[src/rtl/tipi_pi_bus_master_if.sv]
// Host-side handshake and pad-side Pi bus signals of the TIPI Pi bus master.
interface tipi_pi_bus_master_if;
  logic       start;
  logic [0:7] wr_rc;
  logic [0:7] wr_rd;
  logic [0:7] rd_tc;
  logic [0:7] rd_td;
  logic       busy;
  logic       done;
  logic       r_clk;
  logic       r_nibrst;
  logic [0:3] r_nib_out;
  logic       r_nib_oe;
  logic [0:3] r_nib_in;

  modport master (
    input  start, wr_rc, wr_rd, r_nib_in,
    output rd_tc, rd_td, busy, done, r_clk, r_nibrst, r_nib_out, r_nib_oe
  );

  modport slave (
    output start, wr_rc, wr_rd, r_nib_in,
    input  rd_tc, rd_td, busy, done, r_clk, r_nibrst, r_nib_out, r_nib_oe
  );
endinterface

[src/rtl/tipi_pi_bus_master.sv]
// Pi-side TIPI bus initiator: per start, reads TC/TD then writes RC/RD, one nibble per r_clk slot.
module tipi_pi_bus_master #(
  parameter int unsigned CLK_DIV  = 4,
  parameter int unsigned RST_HOLD = 2
) (
  input  logic                 clk,
  input  logic                 reset,
  tipi_pi_bus_master_if.master bus
);
  localparam int unsigned CNT_MAX = (CLK_DIV > RST_HOLD) ? CLK_DIV : RST_HOLD;
  localparam int unsigned CNT_W   = (CNT_MAX > 1) ? $clog2(CNT_MAX) : 1;
  localparam int unsigned SLOT_W  = 3;
  localparam logic [CNT_W-1:0]  DIV_LAST  = CNT_W'(CLK_DIV - 1);
  localparam logic [CNT_W-1:0]  HOLD_LAST = CNT_W'(RST_HOLD - 1);
  localparam logic [SLOT_W-1:0] SLOT_LAST = SLOT_W'(7);

  typedef enum logic [2:0] {
    IDLE, RST_HI, RST_LO, SLOT_LOW, SLOT_HIGH, DONE
  } state_e;

  state_e             state_q, state_d;
  logic [CNT_W-1:0]   cnt_q, cnt_d;
  logic [SLOT_W-1:0]  slot_q, slot_d;
  logic [0:7]         rc_q, rc_d, rd_q, rd_d;
  logic [0:7]         tc_sh_q, tc_sh_d, td_sh_q, td_sh_d;
  logic [0:7]         rd_tc_q, rd_tc_d, rd_td_q, rd_td_d;
  logic               r_clk_q, r_clk_d;
  logic               r_nibrst_q, r_nibrst_d;
  logic               r_nib_oe_q, r_nib_oe_d;
  logic [0:3]         r_nib_out_q, r_nib_out_d;
  logic               busy_q, busy_d;
  logic               done_q, done_d;
  logic [0:3]         wr_nib;

  always_ff @(posedge clk or posedge reset) begin
    if (reset) begin
      state_q     <= IDLE;
      cnt_q       <= '0;
      slot_q      <= '0;
      rc_q        <= '0;
      rd_q        <= '0;
      tc_sh_q     <= '0;
      td_sh_q     <= '0;
      rd_tc_q     <= '0;
      rd_td_q     <= '0;
      r_clk_q     <= 1'b0;
      r_nibrst_q  <= 1'b1;
      r_nib_oe_q  <= 1'b0;
      r_nib_out_q <= '0;
      busy_q      <= 1'b0;
      done_q      <= 1'b0;
    end else begin
      state_q     <= state_d;
      cnt_q       <= cnt_d;
      slot_q      <= slot_d;
      rc_q        <= rc_d;
      rd_q        <= rd_d;
      tc_sh_q     <= tc_sh_d;
      td_sh_q     <= td_sh_d;
      rd_tc_q     <= rd_tc_d;
      rd_td_q     <= rd_td_d;
      r_clk_q     <= r_clk_d;
      r_nibrst_q  <= r_nibrst_d;
      r_nib_oe_q  <= r_nib_oe_d;
      r_nib_out_q <= r_nib_out_d;
      busy_q      <= busy_d;
      done_q      <= done_d;
    end
  end

  // Sequencer: reset pulse, then 8 slots of CLK_DIV low + CLK_DIV high cycles.
  always_comb begin
    state_d = state_q;
    cnt_d   = cnt_q;
    slot_d  = slot_q;
    rc_d    = rc_q;
    rd_d    = rd_q;
    tc_sh_d = tc_sh_q;
    td_sh_d = td_sh_q;
    unique case (state_q)
      IDLE: begin
        if (bus.start) begin
          state_d = RST_HI;
          cnt_d   = '0;
          rc_d    = bus.wr_rc;
          rd_d    = bus.wr_rd;
        end
      end
      RST_HI: begin
        if (cnt_q == HOLD_LAST) begin
          state_d = RST_LO;
          cnt_d   = '0;
        end else begin
          cnt_d = cnt_q + CNT_W'(1);
        end
      end
      RST_LO: begin
        if (cnt_q == HOLD_LAST) begin
          state_d = SLOT_LOW;
          cnt_d   = '0;
          slot_d  = '0;
        end else begin
          cnt_d = cnt_q + CNT_W'(1);
        end
      end
      SLOT_LOW: begin
        if (cnt_q == DIV_LAST) begin
          state_d = SLOT_HIGH;
          cnt_d   = '0;
          // Read slots sample the pads on the last low cycle, just before r_clk rises.
          if (!slot_q[2]) begin
            unique case (slot_q[1:0])
              2'd0: tc_sh_d[0:3] = bus.r_nib_in;
              2'd1: tc_sh_d[4:7] = bus.r_nib_in;
              2'd2: td_sh_d[0:3] = bus.r_nib_in;
              2'd3: td_sh_d[4:7] = bus.r_nib_in;
            endcase
          end
        end else begin
          cnt_d = cnt_q + CNT_W'(1);
        end
      end
      SLOT_HIGH: begin
        if (cnt_q == DIV_LAST) begin
          cnt_d = '0;
          if (slot_q == SLOT_LAST) begin
            state_d = DONE;
          end else begin
            state_d = SLOT_LOW;
            slot_d  = slot_q + SLOT_W'(1);
          end
        end else begin
          cnt_d = cnt_q + CNT_W'(1);
        end
      end
      DONE:    state_d = IDLE;
      default: state_d = IDLE;
    endcase
  end

  // Outputs are decoded from the next state so each register lines up with its state.
  always_comb begin
    wr_nib = '0;
    unique case (slot_d[1:0])
      2'd0: wr_nib = rc_q[0:3];
      2'd1: wr_nib = rc_q[4:7];
      2'd2: wr_nib = rd_q[0:3];
      2'd3: wr_nib = rd_q[4:7];
    endcase
    r_clk_d     = (state_d == SLOT_HIGH);
    r_nib_oe_d  = ((state_d == SLOT_LOW) || (state_d == SLOT_HIGH)) && slot_d[2];
    r_nib_out_d = r_nib_oe_d ? wr_nib : '0;
    busy_d      = (state_d != IDLE) && (state_d != DONE);
    done_d      = (state_d == DONE);
    rd_tc_d     = done_d ? tc_sh_q : rd_tc_q;
    rd_td_d     = done_d ? td_sh_q : rd_td_q;
    // r_nibrst keeps its reset value in IDLE until the first transaction clears it.
    r_nibrst_d  = r_nibrst_q;
    if (state_d == RST_HI) begin
      r_nibrst_d = 1'b1;
    end else if (state_d != IDLE) begin
      r_nibrst_d = 1'b0;
    end
  end

  assign bus.rd_tc     = rd_tc_q;
  assign bus.rd_td     = rd_td_q;
  assign bus.busy      = busy_q;
  assign bus.done      = done_q;
  assign bus.r_clk     = r_clk_q;
  assign bus.r_nibrst  = r_nibrst_q;
  assign bus.r_nib_out = r_nib_out_q;
  assign bus.r_nib_oe  = r_nib_oe_q;
endmodule
[src/flat_wrapper.sv]
// flat-port wrapper written by rule: the top's interface ports become plain ports
module tipi_pi_bus_master_flat 
#(
  parameter int unsigned CLK_DIV  = 4,
  parameter int unsigned RST_HOLD = 2
)
  (clk, reset, bus_start, bus_wr_rc, bus_wr_rd, bus_r_nib_in, bus_rd_tc, bus_rd_td, bus_busy, bus_done, bus_r_clk, bus_r_nibrst, bus_r_nib_out, bus_r_nib_oe);
  tipi_pi_bus_master_if bus_i ();
  input  logic clk;
  input  logic reset;
  input wire logic [$bits(bus_i.start)-1:0] bus_start;
  input wire logic [$bits(bus_i.wr_rc)-1:0] bus_wr_rc;
  input wire logic [$bits(bus_i.wr_rd)-1:0] bus_wr_rd;
  input wire logic [$bits(bus_i.r_nib_in)-1:0] bus_r_nib_in;
  output wire logic [$bits(bus_i.rd_tc)-1:0] bus_rd_tc;
  output wire logic [$bits(bus_i.rd_td)-1:0] bus_rd_td;
  output wire logic [$bits(bus_i.busy)-1:0] bus_busy;
  output wire logic [$bits(bus_i.done)-1:0] bus_done;
  output wire logic [$bits(bus_i.r_clk)-1:0] bus_r_clk;
  output wire logic [$bits(bus_i.r_nibrst)-1:0] bus_r_nibrst;
  output wire logic [$bits(bus_i.r_nib_out)-1:0] bus_r_nib_out;
  output wire logic [$bits(bus_i.r_nib_oe)-1:0] bus_r_nib_oe;
  assign bus_i.start = bus_start;
  assign bus_i.wr_rc = bus_wr_rc;
  assign bus_i.wr_rd = bus_wr_rd;
  assign bus_i.r_nib_in = bus_r_nib_in;
  assign bus_rd_tc = bus_i.rd_tc;
  assign bus_rd_td = bus_i.rd_td;
  assign bus_busy = bus_i.busy;
  assign bus_done = bus_i.done;
  assign bus_r_clk = bus_i.r_clk;
  assign bus_r_nibrst = bus_i.r_nibrst;
  assign bus_r_nib_out = bus_i.r_nib_out;
  assign bus_r_nib_oe = bus_i.r_nib_oe;
  tipi_pi_bus_master #(.CLK_DIV(CLK_DIV), .RST_HOLD(RST_HOLD)) u_core (.clk(clk), .reset(reset), .bus(bus_i));
endmodule
[config.mk]
export PLATFORM = asap7
export DESIGN_NAME = tipi_pi_bus_master_flat
export DESIGN_NICKNAME = d
export VERILOG_FILES = /design/src/rtl/tipi_pi_bus_master_if.sv /design/src/rtl/tipi_pi_bus_master.sv /design/src/flat_wrapper.sv
export SDC_FILE = /design/constraint.sdc
export NUM_CORES = 1
export LEC_CHECK = 0
export BUFFER_PORTS_ARGS = -buffer_cell BUFx2_ASAP7_75t_R
export CAP_MARGIN = 20
export CELL_PAD_IN_SITES_DETAIL_PLACEMENT = 1
export CELL_PAD_IN_SITES_GLOBAL_PLACEMENT = 1
export CORE_AREA = 1 1 12.1 12.3
export CORNER = TC
export CTS_CLUSTER_DIAMETER = 8
export DETAILED_ROUTE_END_ITERATION = 8
export DIE_AREA = 0 0 13.1 13.3
export PLACE_DENSITY = 0.71
export SLEW_MARGIN = 20
export SYNTH_ARGS = -nofsm -noshare
export SYNTH_HDL_FRONTEND = slang
export SYNTH_SLANG_ARGS = --single-unit
[constraint.sdc]
# times in ps, capacitances in fF
create_clock -name clk -period 850 [get_ports clk]
set_input_delay 127.5 -clock clk [delete_from_list [all_inputs] [get_ports clk]]
set_output_delay 127.5 -clock clk [all_outputs]
set_load 1 [all_outputs]
[asap7_excerpts/config.mk]
# Some lines of asap7/config.mk
# A value set with ?= is a default, which the design's own settings replace.
export DONT_USE_CELLS          = *x1p*_ASAP7* *xp*_ASAP7*
export DONT_USE_CELLS          += SDF* ICG*
export PLACE_DENSITY ?= 0.60
export MIN_ROUTING_LAYER       ?= M2
export MIN_CLK_ROUTING_LAYER   ?= M4
export MAX_ROUTING_LAYER       ?= M7
[asap7_excerpts/tech.lef]
# Some lines of asap7/lef/asap7_tech_1x_201209.lef
LAYER M2
  TYPE ROUTING ;
  DIRECTION HORIZONTAL ;
  WIDTH 0.018 ;
  PITCH 0.045 0.036 ;
END M2
LAYER M3
  TYPE ROUTING ;
  DIRECTION VERTICAL ;
  PITCH 0.036 ;
  WIDTH 0.018 ;
END M3
LAYER M4
  TYPE ROUTING ;
  DIRECTION HORIZONTAL ;
  PITCH 0.048 ;
  WIDTH 0.024 ;
END M4
LAYER M5
  TYPE ROUTING ;
  DIRECTION VERTICAL ;
  PITCH 0.048 ;
  WIDTH 0.024 ;
END M5
LAYER M6
  TYPE ROUTING ;
  DIRECTION HORIZONTAL ;
  PITCH 0.064 ;
  WIDTH 0.032 ;
END M6
LAYER M7
  TYPE ROUTING ;
  DIRECTION VERTICAL ;
  PITCH 0.064 ;
  WIDTH 0.032 ;
  TYPE ROUTING ;
  DIRECTION VERTICAL ;
END M7
# Some lines of asap7/lef/asap7sc7p5t_28_R_1x_220121a.lef
SITE asap7sc7p5t
  CLASS CORE ;
  SIZE 0.054 BY 0.270 ;
END asap7sc7p5t
[asap7_excerpts/setRC.tcl]
# Some lines of asap7/setRC.tcl
# kohm/um and fF/um, for estimates until the routed wires are extracted.
set_layer_rc -layer M2 -resistance 4.62311E-02 -capacitance 1.84542E-01
set_layer_rc -layer M3 -resistance 3.63251E-02 -capacitance 1.53955E-01
set_layer_rc -layer M4 -resistance 2.03083E-02 -capacitance 1.89434E-01
set_layer_rc -layer M5 -resistance 1.93005E-02 -capacitance 1.71593E-01
set_layer_rc -layer M6 -resistance 1.18619E-02 -capacitance 1.76146E-01
set_layer_rc -layer M7 -resistance 1.25311E-02 -capacitance 1.47030E-01
set_wire_rc -signal -resistance 3.23151E-02 -capacitance 1.73323E-01
set_wire_rc -clock -resistance 5.13971E-02 -capacitance 1.44549E-01
[asap7_excerpts/cells.lib]
/* Parts of the Liberty data used for synthesis and timing (excerpt, values as in the source).
   Cells: for some kinds of gate, the type with the most total area after synthesis of run 1. It
   also covers part of the worst setup path after synthesis of run 1. Some of that path's arcs have
   their delay table, with only the index points near the path's slews and loads. Units and nominal
   conditions, the same in each file, are given once. Everything else is left out. */
/* asap7/lib/NLDM/asap7sc7p5t_AO_RVT_TT_nldm_211120.lib.gz */
library (asap7sc7p5t_AO_RVT_TT_nldm_211120) {
  delay_model : table_lookup;
  capacitive_load_unit (1,ff);
  leakage_power_unit : "1pW";
  time_unit : "1ps";
  voltage_unit : "1V";
  input_threshold_pct_fall : 50;
  input_threshold_pct_rise : 50;
  nom_temperature : 25;
  nom_voltage : 0.7;
  output_threshold_pct_fall : 50;
  output_threshold_pct_rise : 50;
  slew_lower_threshold_pct_fall : 10;
  slew_lower_threshold_pct_rise : 10;
  slew_upper_threshold_pct_fall : 90;
  slew_upper_threshold_pct_rise : 90;
  operating_conditions (PVT_0P7V_25C) {
    process : 1;
    temperature : 25;
    voltage : 0.7;
  }
  lu_table_template (delay_template_7x7_x1) {
    variable_1 : input_net_transition;
    variable_2 : total_output_net_capacitance;
  }
  cell (AO21x1_ASAP7_75t_R) {
    area : 0.08748;
    pin (Y) {
      direction : output;
      function : "(A1 * A2) + (B)";
      max_capacitance : 46.08;
      timing () {
        related_pin : "A2";
        timing_sense : positive_unate;
        timing_type : combinational;
        cell_rise (delay_template_7x7_x1) {
          index_1 ("10, 20, 40");
          index_2 ("0.72, 1.44");
          values ( \
            "18.3292, 21.6238", \
            "21.2231, 24.5057", \
            "25.2341, 28.6033" \
          );
        }
      }
    }
    pin (A1) {
      direction : input;
      capacitance : 0.556025;
      rise_capacitance : 0.556025;
      fall_capacitance : 0.547479;
    }
    pin (A2) {
      direction : input;
      capacitance : 0.57002;
      rise_capacitance : 0.57002;
      fall_capacitance : 0.56961;
    }
    pin (B) {
      direction : input;
      capacitance : 0.570737;
      rise_capacitance : 0.56451;
      fall_capacitance : 0.570737;
    }
  }
  cell (AOI21x1_ASAP7_75t_R) {
    area : 0.11664;
    leakage_power () {
      value : 126.959;
    }
    pin (Y) {
      direction : output;
      function : "(!A1 * !B) + (!A2 * !B)";
      max_capacitance : 23.04;
    }
    pin (A1) {
      direction : input;
      capacitance : 1.11252;
      rise_capacitance : 1.09883;
      fall_capacitance : 1.11252;
    }
    pin (A2) {
      direction : input;
      capacitance : 0.963289;
      rise_capacitance : 0.963289;
      fall_capacitance : 0.962465;
    }
    pin (B) {
      direction : input;
      capacitance : 1.13437;
      rise_capacitance : 1.13437;
      fall_capacitance : 1.1324;
    }
  }
}
/* asap7/lib/NLDM/asap7sc7p5t_INVBUF_RVT_TT_nldm_220122.lib.gz */
library (asap7sc7p5t_INVBUF_RVT_TT_nldm_211120) {
  lu_table_template (delay_template_7x7_x1) {
    variable_1 : input_net_transition;
    variable_2 : total_output_net_capacitance;
  }
  cell (BUFx2_ASAP7_75t_R) {
    area : 0.0729;
    pin (Y) {
      direction : output;
      function : "A";
      max_capacitance : 92.16;
      timing () {
        related_pin : "A";
        timing_sense : positive_unate;
        timing_type : combinational;
        cell_fall (delay_template_7x7_x1) {
          index_1 ("5, 10");
          index_2 ("5.76, 11.52");
          values ( \
            "26.7805, 36.4587", \
            "28.4881, 38.1668" \
          );
        }
      }
    }
    pin (A) {
      direction : input;
      capacitance : 0.534279;
      rise_capacitance : 0.534279;
      fall_capacitance : 0.53423;
    }
  }
  cell (INVx4_ASAP7_75t_R) {
    area : 0.08748;
    pin (Y) {
      direction : output;
      function : "!A";
      max_capacitance : 184.32;
      timing () {
        related_pin : "A";
        timing_sense : negative_unate;
        timing_type : combinational;
        cell_fall (delay_template_7x7_x1) {
          index_1 ("10, 20, 40");
          index_2 ("2.88, 5.76, 11.52, 23.04");
          values ( \
            "7.3937, 9.92727, 14.6436, 24.0479", \
            "9.68742, 13.0611, 18.2537, 27.7135", \
            "12.6876, 17.405, 24.3913, 34.9901" \
          );
        }
      }
    }
    pin (A) {
      direction : input;
      capacitance : 2.33645;
      rise_capacitance : 2.3361;
      fall_capacitance : 2.33645;
    }
  }
}
/* asap7/lib/NLDM/asap7sc7p5t_OA_RVT_TT_nldm_211120.lib.gz */
library (asap7sc7p5t_OA_RVT_TT_nldm_211120) {
  cell (OA21x2_ASAP7_75t_R) {
    area : 0.10206;
    leakage_power () {
      value : 177.822;
    }
    pin (Y) {
      direction : output;
      function : "(A1 * B) + (A2 * B)";
      max_capacitance : 92.16;
    }
    pin (A1) {
      direction : input;
      capacitance : 0.554684;
      rise_capacitance : 0.547145;
      fall_capacitance : 0.554684;
    }
    pin (A2) {
      direction : input;
      capacitance : 0.584891;
      rise_capacitance : 0.583924;
      fall_capacitance : 0.584891;
    }
    pin (B) {
      direction : input;
      capacitance : 0.572654;
      rise_capacitance : 0.572654;
      fall_capacitance : 0.565111;
    }
  }
}
/* asap7/lib/NLDM/asap7sc7p5t_SEQ_RVT_TT_nldm_220123.lib */
library (asap7sc7p5t_SEQ_RVT_TT_nldm_220123) {
  cell (DFFASRHQNx1_ASAP7_75t_R) {
    area : 0.37908;
    leakage_power () {
      value : 288.555;
    }
    pin (QN) {
      direction : output;
      function : "IQN";
      max_capacitance : 46.08;
    }
    pin (CLK) {
      direction : input;
      capacitance : 0.462899;
      rise_capacitance : 0.462899;
      fall_capacitance : 0.461096;
    }
    pin (D) {
      direction : input;
      capacitance : 0.561679;
      rise_capacitance : 0.561679;
      fall_capacitance : 0.558755;
    }
    pin (RESETN) {
      direction : input;
      capacitance : 0.73979;
      rise_capacitance : 0.73979;
      fall_capacitance : 0.737324;
    }
    pin (SETN) {
      direction : input;
      capacitance : 1.07945;
      rise_capacitance : 1.07724;
      fall_capacitance : 1.07945;
    }
    ff (IQN,IQNN) {
      clear : "!SETN";
      clocked_on : "CLK";
      next_state : "!D";
      preset : "!RESETN";
    }
  }
}
/* asap7/lib/NLDM/asap7sc7p5t_SIMPLE_RVT_TT_nldm_211120.lib.gz */
library (asap7sc7p5t_SIMPLE_RVT_TT_nldm_211120) {
  lu_table_template (delay_template_7x7_x1) {
    variable_1 : input_net_transition;
    variable_2 : total_output_net_capacitance;
  }
  cell (AND3x4_ASAP7_75t_R) {
    area : 0.20412;
    pin (Y) {
      direction : output;
      function : "(A * B * C)";
      max_capacitance : 184.32;
      timing () {
        related_pin : "B";
        timing_sense : positive_unate;
        timing_type : combinational;
        cell_rise (delay_template_7x7_x1) {
          index_1 ("20, 40");
          index_2 ("2.88, 5.76");
          values ( \
            "31.0746, 35.2876", \
            "35.4894, 39.7182" \
          );
        }
      }
    }
    pin (A) {
      direction : input;
      capacitance : 0.994911;
      rise_capacitance : 0.993495;
      fall_capacitance : 0.994911;
    }
    pin (B) {
      direction : input;
      capacitance : 0.952843;
      rise_capacitance : 0.952843;
      fall_capacitance : 0.916372;
    }
    pin (C) {
      direction : input;
      capacitance : 0.984791;
      rise_capacitance : 0.984791;
      fall_capacitance : 0.947261;
    }
  }
  cell (NAND2x1_ASAP7_75t_R) {
    area : 0.08748;
    leakage_power () {
      value : 91.2355;
    }
    pin (Y) {
      direction : output;
      function : "(!A) + (!B)";
      max_capacitance : 46.08;
    }
    pin (A) {
      direction : input;
      capacitance : 0.990183;
      rise_capacitance : 0.990183;
      fall_capacitance : 0.953971;
    }
    pin (B) {
      direction : input;
      capacitance : 0.990331;
      rise_capacitance : 0.988843;
      fall_capacitance : 0.990331;
    }
  }
  cell (NAND2x2_ASAP7_75t_R) {
    area : 0.1458;
    pin (Y) {
      direction : output;
      function : "(!A) + (!B)";
      max_capacitance : 92.16;
      timing () {
        related_pin : "A";
        timing_sense : negative_unate;
        timing_type : combinational;
        cell_rise (delay_template_7x7_x1) {
          index_1 ("10, 20, 40");
          index_2 ("5.76, 11.52");
          values ( \
            "20.89, 32.3737", \
            "24.5359, 36.0475", \
            "32.0861, 43.7188" \
          );
        }
      }
    }
    pin (A) {
      direction : input;
      capacitance : 1.92205;
      rise_capacitance : 1.92205;
      fall_capacitance : 1.84754;
    }
    pin (B) {
      direction : input;
      capacitance : 2.03952;
      rise_capacitance : 2.03814;
      fall_capacitance : 2.03952;
    }
  }
}
[Use of the excerpt's cells after synthesis of run 1]
Cells by type
  DFFASRHQNx1: count 65, area of all instances 24.640 µm²
  OA21x2: count 39, area of all instances 3.980 µm²
  NAND2x1: count 35, area of all instances 3.062 µm²
  AOI21x1: count 17, area of all instances 1.983 µm²
  AO21x1: count 15, area of all instances 1.312 µm²
  BUFx2: count 8, area of all instances 0.583 µm²
  AND3x4: count 1, area of all instances 0.204 µm²
  INVx4: count 2, area of all instances 0.175 µm²
  NAND2x2: count 1, area of all instances 0.146 µm²
  other types (20): count 113, area of all instances 9.229 µm²
  all cells: count 296, area of all instances 45.315 µm²

[Worst setup path after synthesis of run 1, arc by arc]
No wires, ideal clock.
Start of the path
  kind: input to register
  arrival at the input port: 127.5 ps
Arc by arc
  BUFx2: arc A->Y, edges fall->fall, slew at the input 0.0 ps, fanout 9, load 6.23 fF, cell delay 25.9 ps
  NAND2x2: arc A->Y, edges fall->rise, slew at the input 25.2 ps, fanout 7, load 5.98 fF, cell delay 26.9 ps
  AND3x4: arc B->Y, edges rise->rise, slew at the input 35.2 ps, fanout 5, load 3.25 fF, cell delay 35.0 ps
  AO21x1: arc A2->Y, edges rise->rise, slew at the input 15.6 ps, fanout 1, load 1.20 fF, cell delay 22.2 ps
  BUFx6f: arc A->Y, edges rise->rise, slew at the input 15.5 ps, fanout 9, load 7.22 fF, cell delay 21.7 ps
  INVx4: arc A->Y, edges rise->fall, slew at the input 14.9 ps, fanout 8, load 7.94 fF, cell delay 13.4 ps
  BUFx6f: arc A->Y, edges fall->fall, slew at the input 16.5 ps, fanout 10, load 9.22 fF, cell delay 24.5 ps
  AOI21x1: arc A2->Y, edges fall->rise, slew at the input 15.2 ps, fanout 1, load 0.56 fF, cell delay 12.2 ps
End of the path
  arrival time: 309.3 ps
  data required time: 826.0 ps
  setup slack: 516.8 ps

==> results.json, run 1 <==
{
  "finalHoldViolations": 0,
  "worst_hold_path_type": "reg2reg",
  "setup.reg_to_reg.worst_slack_ps": 410,
  "final_layout_size_suffix_gt1_frac": 0.341,
  "die_width_um": 13.1,
  "static-leakage-power_uw": 0.0435,
  "run_status": "finished clean",
  "layout.nets": 423,
  "drt.antenna.violating_nets": 0,
  "synth_comb_area_leader": "compound AO/OA/AOI/OAI gates",
  "worst_r2r_endpoint": "u_core.bus.rd_tc[7]",
  "chipHeight_um": 13.3,
  "cts_root_buf": "BUFx4_ASAP7_75t_R",
  "core_sq_um": 123,
  "groute.usage.overall": 0.0602,
  "critical_path.n_buffers_inverters": 1,
  "stdcell_count": 487,
  "synth_xor_xnor_area_share": 0,
  "critical_path_peak_fanout": 25,
  "synth-compound-area-share": 0.199,
  "post_synth_inst_count": 296,
  "period_utilisation_layout": 0.518,
  "crit_arrival_ps": 483,
  "worstPathCellList": "AND3x1 > NAND2x2 > AND3x4 > AO21x1 > INVx4 > AOI21x1",
  "power_frac_clock": 0.467,
  "worstHoldPathCells": 1,
  "area_of_the_die_sq_um": 174,
  "maxcap_viol_count": 0,
  "internal_power_uw": 112,
  "critical_path_class": "reg2reg",
  "cp_top_family": "simple AND/OR/NAND/NOR gates",
  "num_antenna_cells": 0,
  "worst_setup_path_endpoint": "u_core.bus.rd_tc[7]",
  "finalSetupViolations": 0,
  "sw_frac_of_total": 0.258,
  "synth_fa_ha_area_frac": 0,
  "critical_path_rt_ps": 892,
  "port_buffers": 47,
  "synth.ff_latch_count": 65,
  "synth_warnings": 1,
  "rsz_0062_raised_after_global_routing": "false",
  "finClkSkew_ps": 3.86,
  "drt_drc_violations_left": 0,
  "cts_setup_buffers": 0,
  "critical_path_slowest_stage_cell": "DFFASRHQNx1_ASAP7_75t_R",
  "tritoncts": "done",
  "cts_made_buffers": 9,
  "placement.setup.worst_slack_ps": 401,
  "vdd_ir_drop_max_mv": 1.28,
  "cpPeakStageDelay_ps": 92,
  "cts_hold_repair.buffers": 0,
  "path_depth": 6,
  "critPathLaunchType": "register",
  "drt_pass1_iterations": 3,
  "start_point_of_the_critical_path": "u_core.state_q[2]",
  "floorplan.io_pins": 48,
  "floorplan.initialDensity": 0.370,
  "dp.cells": 471,
  "grt_pass1_vias": 2817,
  "setup_tns_ps": 0,
  "clkSinkCount": 65,
  "clk_path_buf_depth": 2,
  "power_frac_comb": 0.056,
  "grt.overflow.total": 0,
  "grt_pass1_wl_mm": 1.35,
  "synth.lib_cells_used.distinct": 29,
  "total_switching_power_uw": 38.8,
  "finalWeightedCongestion": 0.504,
  "clock_latency_late_sink_ps": 62,
  "max_fclk_mhz": 2270,
  "reg2reg_depth": 6,
  "synth-seq-area-share": 0.544,
  "netlist_area_sq_um": 45.3,
  "power.share.sequential": 0.477,
  "post_drt_via_cell_ratio": 5.73,
  "final.min_clock_period_ps": 440,
  "clock_tree.htree_level_count": 3,
  "rows": 41,
  "r2r-start": "u_core.state_q[2]",
  "drtIter0Drc": 82,
  "post_synth.cell_area_avg_sq_um": 0.153,
  "cts.repair.resized": 0,
  "hpwl_reported_at_the_end_of_detailed_placement_um": 583,
  "vias": 2789,
  "synth_simple_gate_area_share": 0.165,
  "drt-total-wl_um": 779,
  "final.setup.worst_slack_ps": 410,
  "clk_transition_reported_paths_ps": 22,
  "grt_start_max_net_pins": 49,
  "routedWlPerCell_um": 1.60,
  "syn_to_final_growth_pct": 18.8,
  "finalPower_uw": 150,
  "worstSetupEndpointType": "register",
  "p_per_area_nw_per_um2": 2790,
  "timing.max_slew.rel_slack": 0.469,
  "timing.final.max_slew_violations": 0,
  "max_slew.worst_pin.slew_ps": 170
}
## power groups by stage
stage	registers (uW)	logic, uW	clock network [uW]
finish	71.7	8.46	70.3
global route	71.7	9.12	74.6
CTS	71.7	8.43	71.5
detailed placement	73.8	8.40	0
global placement	73.8	8.33	0
floorplan	73.9	5.80	0
## layout by cell type, fill, tap and decap left out
cell type / count
BUFx10_ASAP7_75t_R: 2
BUFx8_ASAP7_75t_R: 2
AND5x1_ASAP7_75t_R: 1
INVx2_ASAP7_75t_R: 2
AO21x1_ASAP7_75t_R: 15
OAI21x1_ASAP7_75t_R: 2
AO32x1_ASAP7_75t_R: 1
AND3x1_ASAP7_75t_R: 4
INVx1_ASAP7_75t_R: 41
OR3x1_ASAP7_75t_R: 8
BUFx2_ASAP7_75t_R: 47
OR4x1_ASAP7_75t_R: 2
INVx4_ASAP7_75t_R: 3
NAND2x1_ASAP7_75t_R: 35
NOR2x1_ASAP7_75t_R: 4
BUFx3_ASAP7_75t_R: 1
TIEHIx1_ASAP7_75t_R: 65
OA211x2_ASAP7_75t_R: 9
DFFASRHQNx1_ASAP7_75t_R: 65
AOI211x1_ASAP7_75t_R: 1
NAND2x2_ASAP7_75t_R: 1
OA21x2_ASAP7_75t_R: 39
AND2x4_ASAP7_75t_R: 1
AO221x1_ASAP7_75t_R: 1
AOI21x1_ASAP7_75t_R: 17
OR5x1_ASAP7_75t_R: 1
AND2x2_ASAP7_75t_R: 19
INVx3_ASAP7_75t_R: 2
AND4x1_ASAP7_75t_R: 4
BUFx4_ASAP7_75t_R: 9
AND3x4_ASAP7_75t_R: 1
## sequential cells by signal, indices dropped and copies added, names as in the netlist, 4 cells and up
signal	count
u_core.bus.r_nib_out	4
u_core.bus.rd_tc	8
u_core.bus.rd_td	8
u_core.rc_q	8
u_core.rd_q	8
u_core.tc_sh_q	8
u_core.td_sh_q	8
## cell families after synthesis
kind of cell,after synthesis
compound gates,85
other cells,1
buf+inv,64
simple gates,81
flops,65
## metal layers
layer | track usage | wire [um] | vias to the layer above
M7 | 0 | 0 | -
M6 | 0 | 0 | 0
M5 | 0.0196 | 25 | 0
M4 | 0.0283 | 66 | 35
M3 | 0.120 | 387 | 113
M2 | 0.129 | 300 | 1542
M1 | - | - | 1099
## cells in the mapped netlist
cell type / number / area, sq um
NOR2x1_ASAP7_75t_R: 4 / 0.350
OA211x2_ASAP7_75t_R: 9 / 1.05
AND3x1_ASAP7_75t_R: 4 / 0.350
AND2x4_ASAP7_75t_R: 1 / 0.146
NAND2x2_ASAP7_75t_R: 1 / 0.146
AO221x1_ASAP7_75t_R: 1 / 0.146
AND4x1_ASAP7_75t_R: 4 / 0.408
OAI21x1_ASAP7_75t_R: 2 / 0.233
BUFx2_ASAP7_75t_R: 8 / 0.583
AOI211x1_ASAP7_75t_R: 1 / 0.175
INVx2_ASAP7_75t_R: 1 / 0.0583
AND2x2_ASAP7_75t_R: 19 / 1.66
AO32x1_ASAP7_75t_R: 1 / 0.117
AND5x1_ASAP7_75t_R: 1 / 0.117
OR5x1_ASAP7_75t_R: 1 / 0.117
AOI21x1_ASAP7_75t_R: 17 / 1.98
TIEHIx1_ASAP7_75t_R: 1 / 0.0437
OR3x1_ASAP7_75t_R: 8 / 0.700
INVx4_ASAP7_75t_R: 2 / 0.175
DFFASRHQNx1_ASAP7_75t_R: 65 / 24.6
BUFx3_ASAP7_75t_R: 1 / 0.0875
NAND2x1_ASAP7_75t_R: 35 / 3.06
BUFx4f_ASAP7_75t_R: 1 / 0.117
AO21x1_ASAP7_75t_R: 15 / 1.31
OR4x1_ASAP7_75t_R: 2 / 0.204
OA21x2_ASAP7_75t_R: 39 / 3.98
INVx1_ASAP7_75t_R: 42 / 1.84
AND3x4_ASAP7_75t_R: 1 / 0.204
BUFx6f_ASAP7_75t_R: 9 / 1.31
## worst min path at each step
| stage | start | end | slack (ps) |
|---|---|---|---|
| 2_1_floorplan | u_core.tc_sh_q[1] | u_core.bus.rd_tc[1] | 58 |
| 3_3_place_gp | u_core.td_sh_q[5] | u_core.bus.rd_td[5] | 59 |
| 3_5_place_dp | u_core.td_sh_q[0] | u_core.bus.rd_td[0] | 60 |
| 4_1_cts | u_core.td_sh_q[0] | u_core.bus.rd_td[0] | 56 |
| 5_1_grt | u_core.td_sh_q[0] | u_core.bus.rd_td[0] | 56 |
| 6_report | u_core.td_sh_q[0] | u_core.bus.rd_td[0] | 56 |
## final cells by class
type / instances / area (sq um)
timing repair buffer: 48 / 3.51
tie: 65 / 2.84
tap: 82 / 2.39
inverter: 45 / 2.08
sequential: 65 / 24.6
multi-input combinational: 166 / 16.5
fill: 796 / 68.7
clock inverter: 3 / 0.233
clock buffer: 13 / 1.68
## through the flow
step	area [sq um]	utilization	hold slack, ps
floorplan	48.1	-	58.2
global placement	51.9	0.424	59.2
detailed placement	51.9	0.424	59.9
CTS	53.8	0.439	56.3
global route	53.8	0.439	56.5
finish	53.8	0.439	56.1
(Power assumes the default switching activity.)
==> run 2, diff against run 1 <==
clock period = 420 ps   (was 850 ps; I/O delays follow)
==> run 2 against run 1 <==
Critical endpoint is now u_core.bus.rd_tc[4]; clock skew down 0.63 ps; final cell count grew 0.62%; highest routed layer unchanged; core utilization rose by 0.18 points.
==> results.json, run 2 (same netlist as run 1, synthesis figures left out) <==
{
  "hpwl_reported_at_the_end_of_detailed_placement_um": 585,
  "finalSetupViolations": 0,
  "chipHeight_um": 13.3,
  "run_status": "finished clean",
  "drt_drc_violations_left": 0,
  "syn_to_final_growth_pct": 19.3,
  "grt_pass1_vias": 2751,
  "p_per_area_nw_per_um2": 5570,
  "critPathLaunchType": "register",
  "finalWeightedCongestion": 0.508,
  "cts_made_buffers": 9,
  "power_frac_clock": 0.461,
  "area_of_the_die_sq_um": 174,
  "drt.antenna.violating_nets": 0,
  "post_drt_via_cell_ratio": 5.76,
  "clock_tree.htree_level_count": 3,
  "period_utilisation_layout": 0.877,
  "crit_arrival_ps": 409,
  "maxcap_viol_count": 0,
  "setup_tns_ps": 0,
  "static-leakage-power_uw": 0.0439,
  "power.share.sequential": 0.482,
  "core_sq_um": 123,
  "drt-total-wl_um": 784,
  "num_antenna_cells": 0,
  "final.min_clock_period_ps": 368,
  "internal_power_uw": 227,
  "clkSinkCount": 65,
  "r2r-start": "u_core.state_q[0]",
  "grt_pass1_wl_mm": 1.30,
  "timing.max_slew.rel_slack": 0.553,
  "dp.cells": 474,
  "rsz_0062_raised_after_global_routing": "false",
  "vdd_ir_drop_max_mv": 2.54,
  "max_slew.worst_pin.slew_ps": 143,
  "timing.final.max_slew_violations": 0,
  "rows": 41,
  "top_library_cells_by_usage_in_the_layout_fill_and_taps_aside": "DFFASRHQNx1_ASAP7_75t_R (65), TIEHIx1_ASAP7_75t_R (65), BUFx2_ASAP7_75t_R (49), INVx1_ASAP7_75t_R (41), OA21x2_ASAP7_75t_R (39)",
  "finalPower_uw": 301,
  "stdcell_count": 490,
  "port_buffers": 47,
  "total_switching_power_uw": 74.5,
  "die_width_um": 13.1,
  "tritoncts": "done",
  "drtIter0Drc": 40,
  "clock_latency_late_sink_ps": 61,
  "cts.repair.resized": 0,
  "critical_path_rt_ps": 461,
  "floorplan.initialDensity": 0.370,
  "routedWlPerCell_um": 1.60,
  "cts_root_buf": "BUFx4_ASAP7_75t_R",
  "worst_hold_path_type": "in2async",
  "drt_pass1_iterations": 3,
  "setup.reg_to_reg.worst_slack_ps": 52,
  "finalHoldViolations": 0,
  "sw_frac_of_total": 0.247,
  "critical_path_class": "reg2reg",
  "groute.usage.overall": 0.0587,
  "grt.overflow.total": 0,
  "clk_path_buf_depth": 2,
  "final_layout_size_suffix_gt1_frac": 0.346,
  "power_frac_comb": 0.058,
  "critical_path_peak_fanout": 18,
  "grt_start_max_net_pins": 26,
  "layout.core_utilization": 0.441,
  "floorplan.io_pins": 48,
  "reg2reg_depth": 6,
  "clk_transition_reported_paths_ps": 21,
  "vias": 2821,
  "cts_hold_repair.buffers": 0,
  "max_fclk_mhz": 2720,
  "finClkSkew_ps": 3.23,
  "layout.nets": 426,
  "worstSetupEndpointType": "register",
  "worst_r2r_endpoint": "u_core.bus.rd_tc[4]",
  "cts_setup_buffers": 0
}
-- run 2: changes by cell type in the layout (fill, tap and decap cells not counted) --
cell,before,now
BUFx3_ASAP7_75t_R,1,4
BUFx10_ASAP7_75t_R,2,1
INVx3_ASAP7_75t_R,2,1
BUFx2_ASAP7_75t_R,47,49
BUFx8_ASAP7_75t_R,2,3
INVx4_ASAP7_75t_R,3,2
-- run 2: layout make-up --
cell class / count / area (sq um)
flip-flops and latches: 65 / 24.6
repair buffers: 51 / 3.78
multi-input cells: 166 / 16.5
fillers: 818 / 68.5
tie cells: 65 / 2.84
clock inverters: 1 / 0.0729
clock buffers: 15 / 1.79
well taps: 82 / 2.39
inverters: 45 / 2.08
-- run 2: routing by layer --
layer / GRT usage / share of wire / vias to the layer above / routed length (um)
M7: 0 / 0 / - / 0
M6: 0 / 0 / 0 / 0
M5: 0.0194 / 0.032 / 0 / 25
M4: 0.0278 / 0.080 / 34 / 63
M3: 0.118 / 0.51 / 97 / 401
M2: 0.124 / 0.38 / 1585 / 294
M1: - / - / 1105 / -
-- run 2: worst max path at each step --
stage,cells past startpoint,startpoint,endpoint,slack [ps]
3_3_place_gp,6,u_core.state_q[0],u_core.bus.rd_tc[7],57
6_report,6,u_core.state_q[0],u_core.bus.rd_tc[4],52
3_5_place_dp,6,u_core.state_q[0],u_core.bus.rd_tc[4],49
5_1_grt,6,u_core.state_q[0],u_core.bus.rd_tc[2],35
4_1_cts,6,u_core.state_q[0],u_core.bus.rd_tc[4],51
2_1_floorplan,1,reset,u_core.bus.r_nibrst,108
-- run 2: critical path, cell delays in order, from the launching register on --
cell                     delay [ps]
DFFASRHQNx1_ASAP7_75t_R          88
NAND2x1_ASAP7_75t_R              39
OR4x1_ASAP7_75t_R                33
AND3x4_ASAP7_75t_R               33
AO21x1_ASAP7_75t_R               75
INVx4_ASAP7_75t_R                52
AOI21x1_ASAP7_75t_R              22
-- run 2: stage by stage --
step / instance area [sq um] / setup WS (ps) / hold slack [ps]
floorplan: 48.1 / 108 / 58.2
global placement: 52.2 / 56.7 / 59.1
detailed placement: 52.2 / 49.2 / 59.6
CTS: 54.1 / 51.4 / 21.2
global route: 54.1 / 35.4 / 17.6
finish: 54.1 / 51.7 / 19.8
-- run 2: power groups by stage --
stage | clock (uW) | combinational, uW | sequential (uW)
6_report | 139 | 17.3 | 145
5_1_grt | 147 | 18.7 | 145
4_1_cts | 141 | 17.4 | 145
3_5_place_dp | 0 | 17.3 | 149
3_3_place_gp | 0 | 17.2 | 149
2_1_floorplan | 0 | 11.7 | 149
==> run 3, diff against run 2 <==
ABC_AREA = 1   (was default)
CORE_AREA = 1 1 12.6 12.8   (was 1 1 12.1 12.3)
DIE_AREA = 0 0 13.6 13.8   (was 0 0 13.1 13.3)
==> run 3 against run 2 <==
Wire length rose by 9.1%; cell area rose by 9.7%; synthesized cell count rose by 13%; synthesized area rose by 9.8%; core utilization rose by 0.080 points; total power rose by 7.1%; register-to-register slack improved by 9.5 ps; count of clock-buffer cells in the layout fell by 1; first-iteration DRC count rose by 65%; largest cell class unchanged; highest routed layer unchanged.
==> results.json, run 3 <==
{
  "fraction_of_synthesis_flops_using_an_asynchronous_set_or_reset_pin": 1.00,
  "rsz_0062_raised_after_global_routing": "false",
  "final_layout_size_suffix_gt1_frac": 0.263,
  "cts.repair.resized": 0,
  "cts_made_buffers": 9,
  "critical_path_class": "reg2reg",
  "synth.ff_latch_count": 65,
  "p_per_area_nw_per_um2": 5440,
  "cts_setup_buffers": 0,
  "yosys.area.top_type_share": 0.495,
  "run_status": "finished clean",
  "worstSetupEndpointType": "register",
  "synth_simple_gate_area_share": 0.283,
  "clk_path_buf_depth": 2,
  "period_utilisation_layout": 0.854,
  "chipHeight_um": 13.8,
  "rows": 43,
  "yosysMostFrequentCell": "DFFASRHQNx1_ASAP7_75t_R",
  "cts_root_buf": "BUFx4_ASAP7_75t_R",
  "fillCellCount": 859,
  "grt_start_max_net_pins": 33,
  "top_library_cells_by_usage_in_the_layout_fill_and_taps_aside": "DFFASRHQNx1_ASAP7_75t_R (65), TIEHIx1_ASAP7_75t_R (65), NOR2x1_ASAP7_75t_R (57), BUFx2_ASAP7_75t_R (47), INVx1_ASAP7_75t_R (43)",
  "r2r-start": "u_core.state_q[0]",
  "layout.nets": 467,
  "critical_path_slowest_stage_cell": "DFFASRHQNx1_ASAP7_75t_R",
  "synth_fa_ha_area_frac": 0,
  "groute.usage.overall": 0.0598,
  "synth.area.top_cells": "DFFASRHQNx1_ASAP7_75t_R (50%), NOR2x1_ASAP7_75t_R (10%), NAND2x1_ASAP7_75t_R (5.6%)",
  "post_synth_inst_count": 333,
  "clock_latency_late_sink_ps": 62,
  "hold_start": "bus_wr_rc[3]",
  "finalHoldViolations": 0,
  "max_fclk_mhz": 2790,
  "post_synth.cell_area_avg_sq_um": 0.149,
  "netlist_area_sq_um": 49.8,
  "ys_flop_type": "DFFASRHQNx1_ASAP7_75t_R",
  "finalSetupViolations": 0,
  "drt_pass1_iterations": 3,
  "max_slew.worst_pin.slew_ps": 114,
  "critical_path_rt_ps": 477,
  "setup_tns_ps": 0,
  "drt-total-wl_um": 855,
  "reg2reg_depth": 8,
  "worstPathCellList": "NAND2x1 > NOR2x1 > OAI21x1 > NAND2x2 > NAND2x2 > BUFx6f > NOR2x1 > AO21x2",
  "yosys.area.top_type": "DFFASRHQNx1_ASAP7_75t_R",
  "grt.overflow.total": 0,
  "syn_to_final_growth_pct": 19.2,
  "stdcell_area_sq_um": 59.3,
  "num_antenna_cells": 0,
  "area_of_the_die_sq_um": 188,
  "grt_pass1_wl_mm": 1.45,
  "synth-seq-area-share": 0.495,
  "vias": 3033,
  "dpl-instance-area_sq_um": 57.2,
  "drtIter0Drc": 66,
  "hpwl_reported_at_the_end_of_detailed_placement_um": 657,
  "floorplan.io_pins": 48,
  "finalWeightedCongestion": 0.527,
  "finClkSkew_ps": 3.70,
  "vdd_ir_drop_max_mv": 1.72,
  "synth_warnings": 1,
  "worst_r2r_endpoint": "u_core.bus.rd_tc[5]",
  "synth_comb_area_leader": "simple AND/OR/NAND/NOR gates",
  "clk_transition_reported_paths_ps": 22,
  "critPathLaunchType": "register",
  "worst_hold_path_type": "in2reg",
  "clkSinkCount": 65,
  "ys_top_cells_by_count": "DFFASRHQNx1_ASAP7_75t_R (65), NOR2x1_ASAP7_75t_R (57), INVx1_ASAP7_75t_R (44)",
  "routedWlPerCell_um": 1.60,
  "tritoncts": "done",
  "drt.antenna.violating_nets": 0,
  "synth.lib_cells_used.distinct": 26,
  "hold-path-endpoint": "u_core.rc_q[4]",
  "timing.final.max_slew_violations": 0,
  "final.min_clock_period_ps": 359,
  "clock_tree.htree_level_count": 3,
  "cts_hold_repair.buffers": 0,
  "sequential_cell_area_sq_um": 24.6,
  "multiInputGateArea_sq_um": 21.1,
  "grt_pass1_vias": 3127,
  "timing.max_slew.rel_slack": 0.643,
  "worstHoldPathCells": 2,
  "cpPeakStageDelay_ps": 106,
  "port_buffers": 47,
  "crit_arrival_ps": 415,
  "core_sq_um": 134,
  "setup.reg_to_reg.worst_slack_ps": 61,
  "post_drt_via_cell_ratio": 5.67,
  "synth-compound-area-share": 0.141,
  "floorplan.initialDensity": 0.371,
  "drt_drc_violations_left": 0,
  "static-leakage-power_uw": 0.0424,
  "maxcap_viol_count": 0,
  "synth_xor_xnor_area_share": 0,
  "critical_path_peak_fanout": 19,
  "die_width_um": 13.6
}
==> run 3: cell types whose count changed after synthesis, moves of 5 or more <==
| cell | before | now |
|---|---|---|
| NAND2x2_ASAP7_75t_R | 1 | 6 |
| AOI21x1_ASAP7_75t_R | 17 | 11 |
| AO21x1_ASAP7_75t_R | 15 | 20 |
| NOR2x1_ASAP7_75t_R | 4 | 57 |
| OAI21x1_ASAP7_75t_R | 2 | 8 |
| AO21x2_ASAP7_75t_R | 0 | 12 |
| NAND3x1_ASAP7_75t_R | 0 | 12 |
| OA211x2_ASAP7_75t_R | 9 | 0 |
| OA21x2_ASAP7_75t_R | 39 | 18 |
| AND2x2_ASAP7_75t_R | 19 | 2 |
| NOR3x1_ASAP7_75t_R | 0 | 7 |
==> run 3: metal layers <==
metal	wire, um	share of wire	GRT usage	up-vias
M7	0	0	0	-
M6	0	0	0	0
M5	27	0.032	0.0193	0
M4	59	0.069	0.0265	28
M3	431	0.50	0.120	101
M2	337	0.39	0.128	1708
M1	-	-	-	1196
==> run 3: logic make-up after synthesis <==
logic type,count (synthesis)
simple gates,133
compound gates,69
flops,65
buf+inv,65
other cells,1
==> run 3: where the power goes <==
part	total [uW]	switching (uW)	internal (uW)
Sequential	143	4.89	138
Clock	153	66.8	86.3
Combinational	26.3	14.9	11.4
Total	323	86.6	236
==> run 3: area by class of cell <==
| class | count | share of cell area |
|---|---|---|
| sequential | 65 | 0.416 |
| tap | 86 | 0.0423 |
| clock inverter | 2 | 0.00295 |
| inverter | 50 | 0.0391 |
| clock buffer | 14 | 0.0317 |
| tie | 65 | 0.0479 |
| multi-input combinational | 202 | 0.356 |
| timing repair buffer | 51 | 0.0647 |
==> run 3: per-stage QoR <==
stage               hold slack (ps)  std cells   util  setup WS [ps]  power, uW
CTS                            16.9        535  0.442           61.4        325
floorplan                      70.9        397      -            108        166
finish                         18.5        535  0.442           61.2        323
detailed placement             70.4        519  0.427           62.8        174
global placement               70.2        519  0.427           69.1        173
global route                   14.2        535  0.442           44.7        334
==> run 3: worst max path at each step <==
| stage | end | cells past startpoint | startpoint |
|---|---|---|---|
| after global routing | u_core.bus.rd_tc[2] | 8 | u_core.state_q[0] |
| after detailed placement | u_core.bus.rd_tc[5] | 8 | u_core.state_q[0] |
| final | u_core.bus.rd_tc[5] | 8 | u_core.state_q[0] |
| after floorplan | u_core.bus.r_nibrst | 1 | reset |
| after global placement | u_core.bus.rd_tc[5] | 9 | u_core.state_q[2] |
| after CTS | u_core.bus.rd_tc[2] | 8 | u_core.state_q[0] |
==> run 3: critical path, delay by kind of cell, from the launching register on <==
| family | cells | cell delay [ps] |
|---|---|---|
| AOI/OAI and AO/OA | 2 | 47 |
| buffers and inverters | 1 | 41 |
| DFF | 1 | 106 |
| and+or+nand+nor | 5 | 154 |
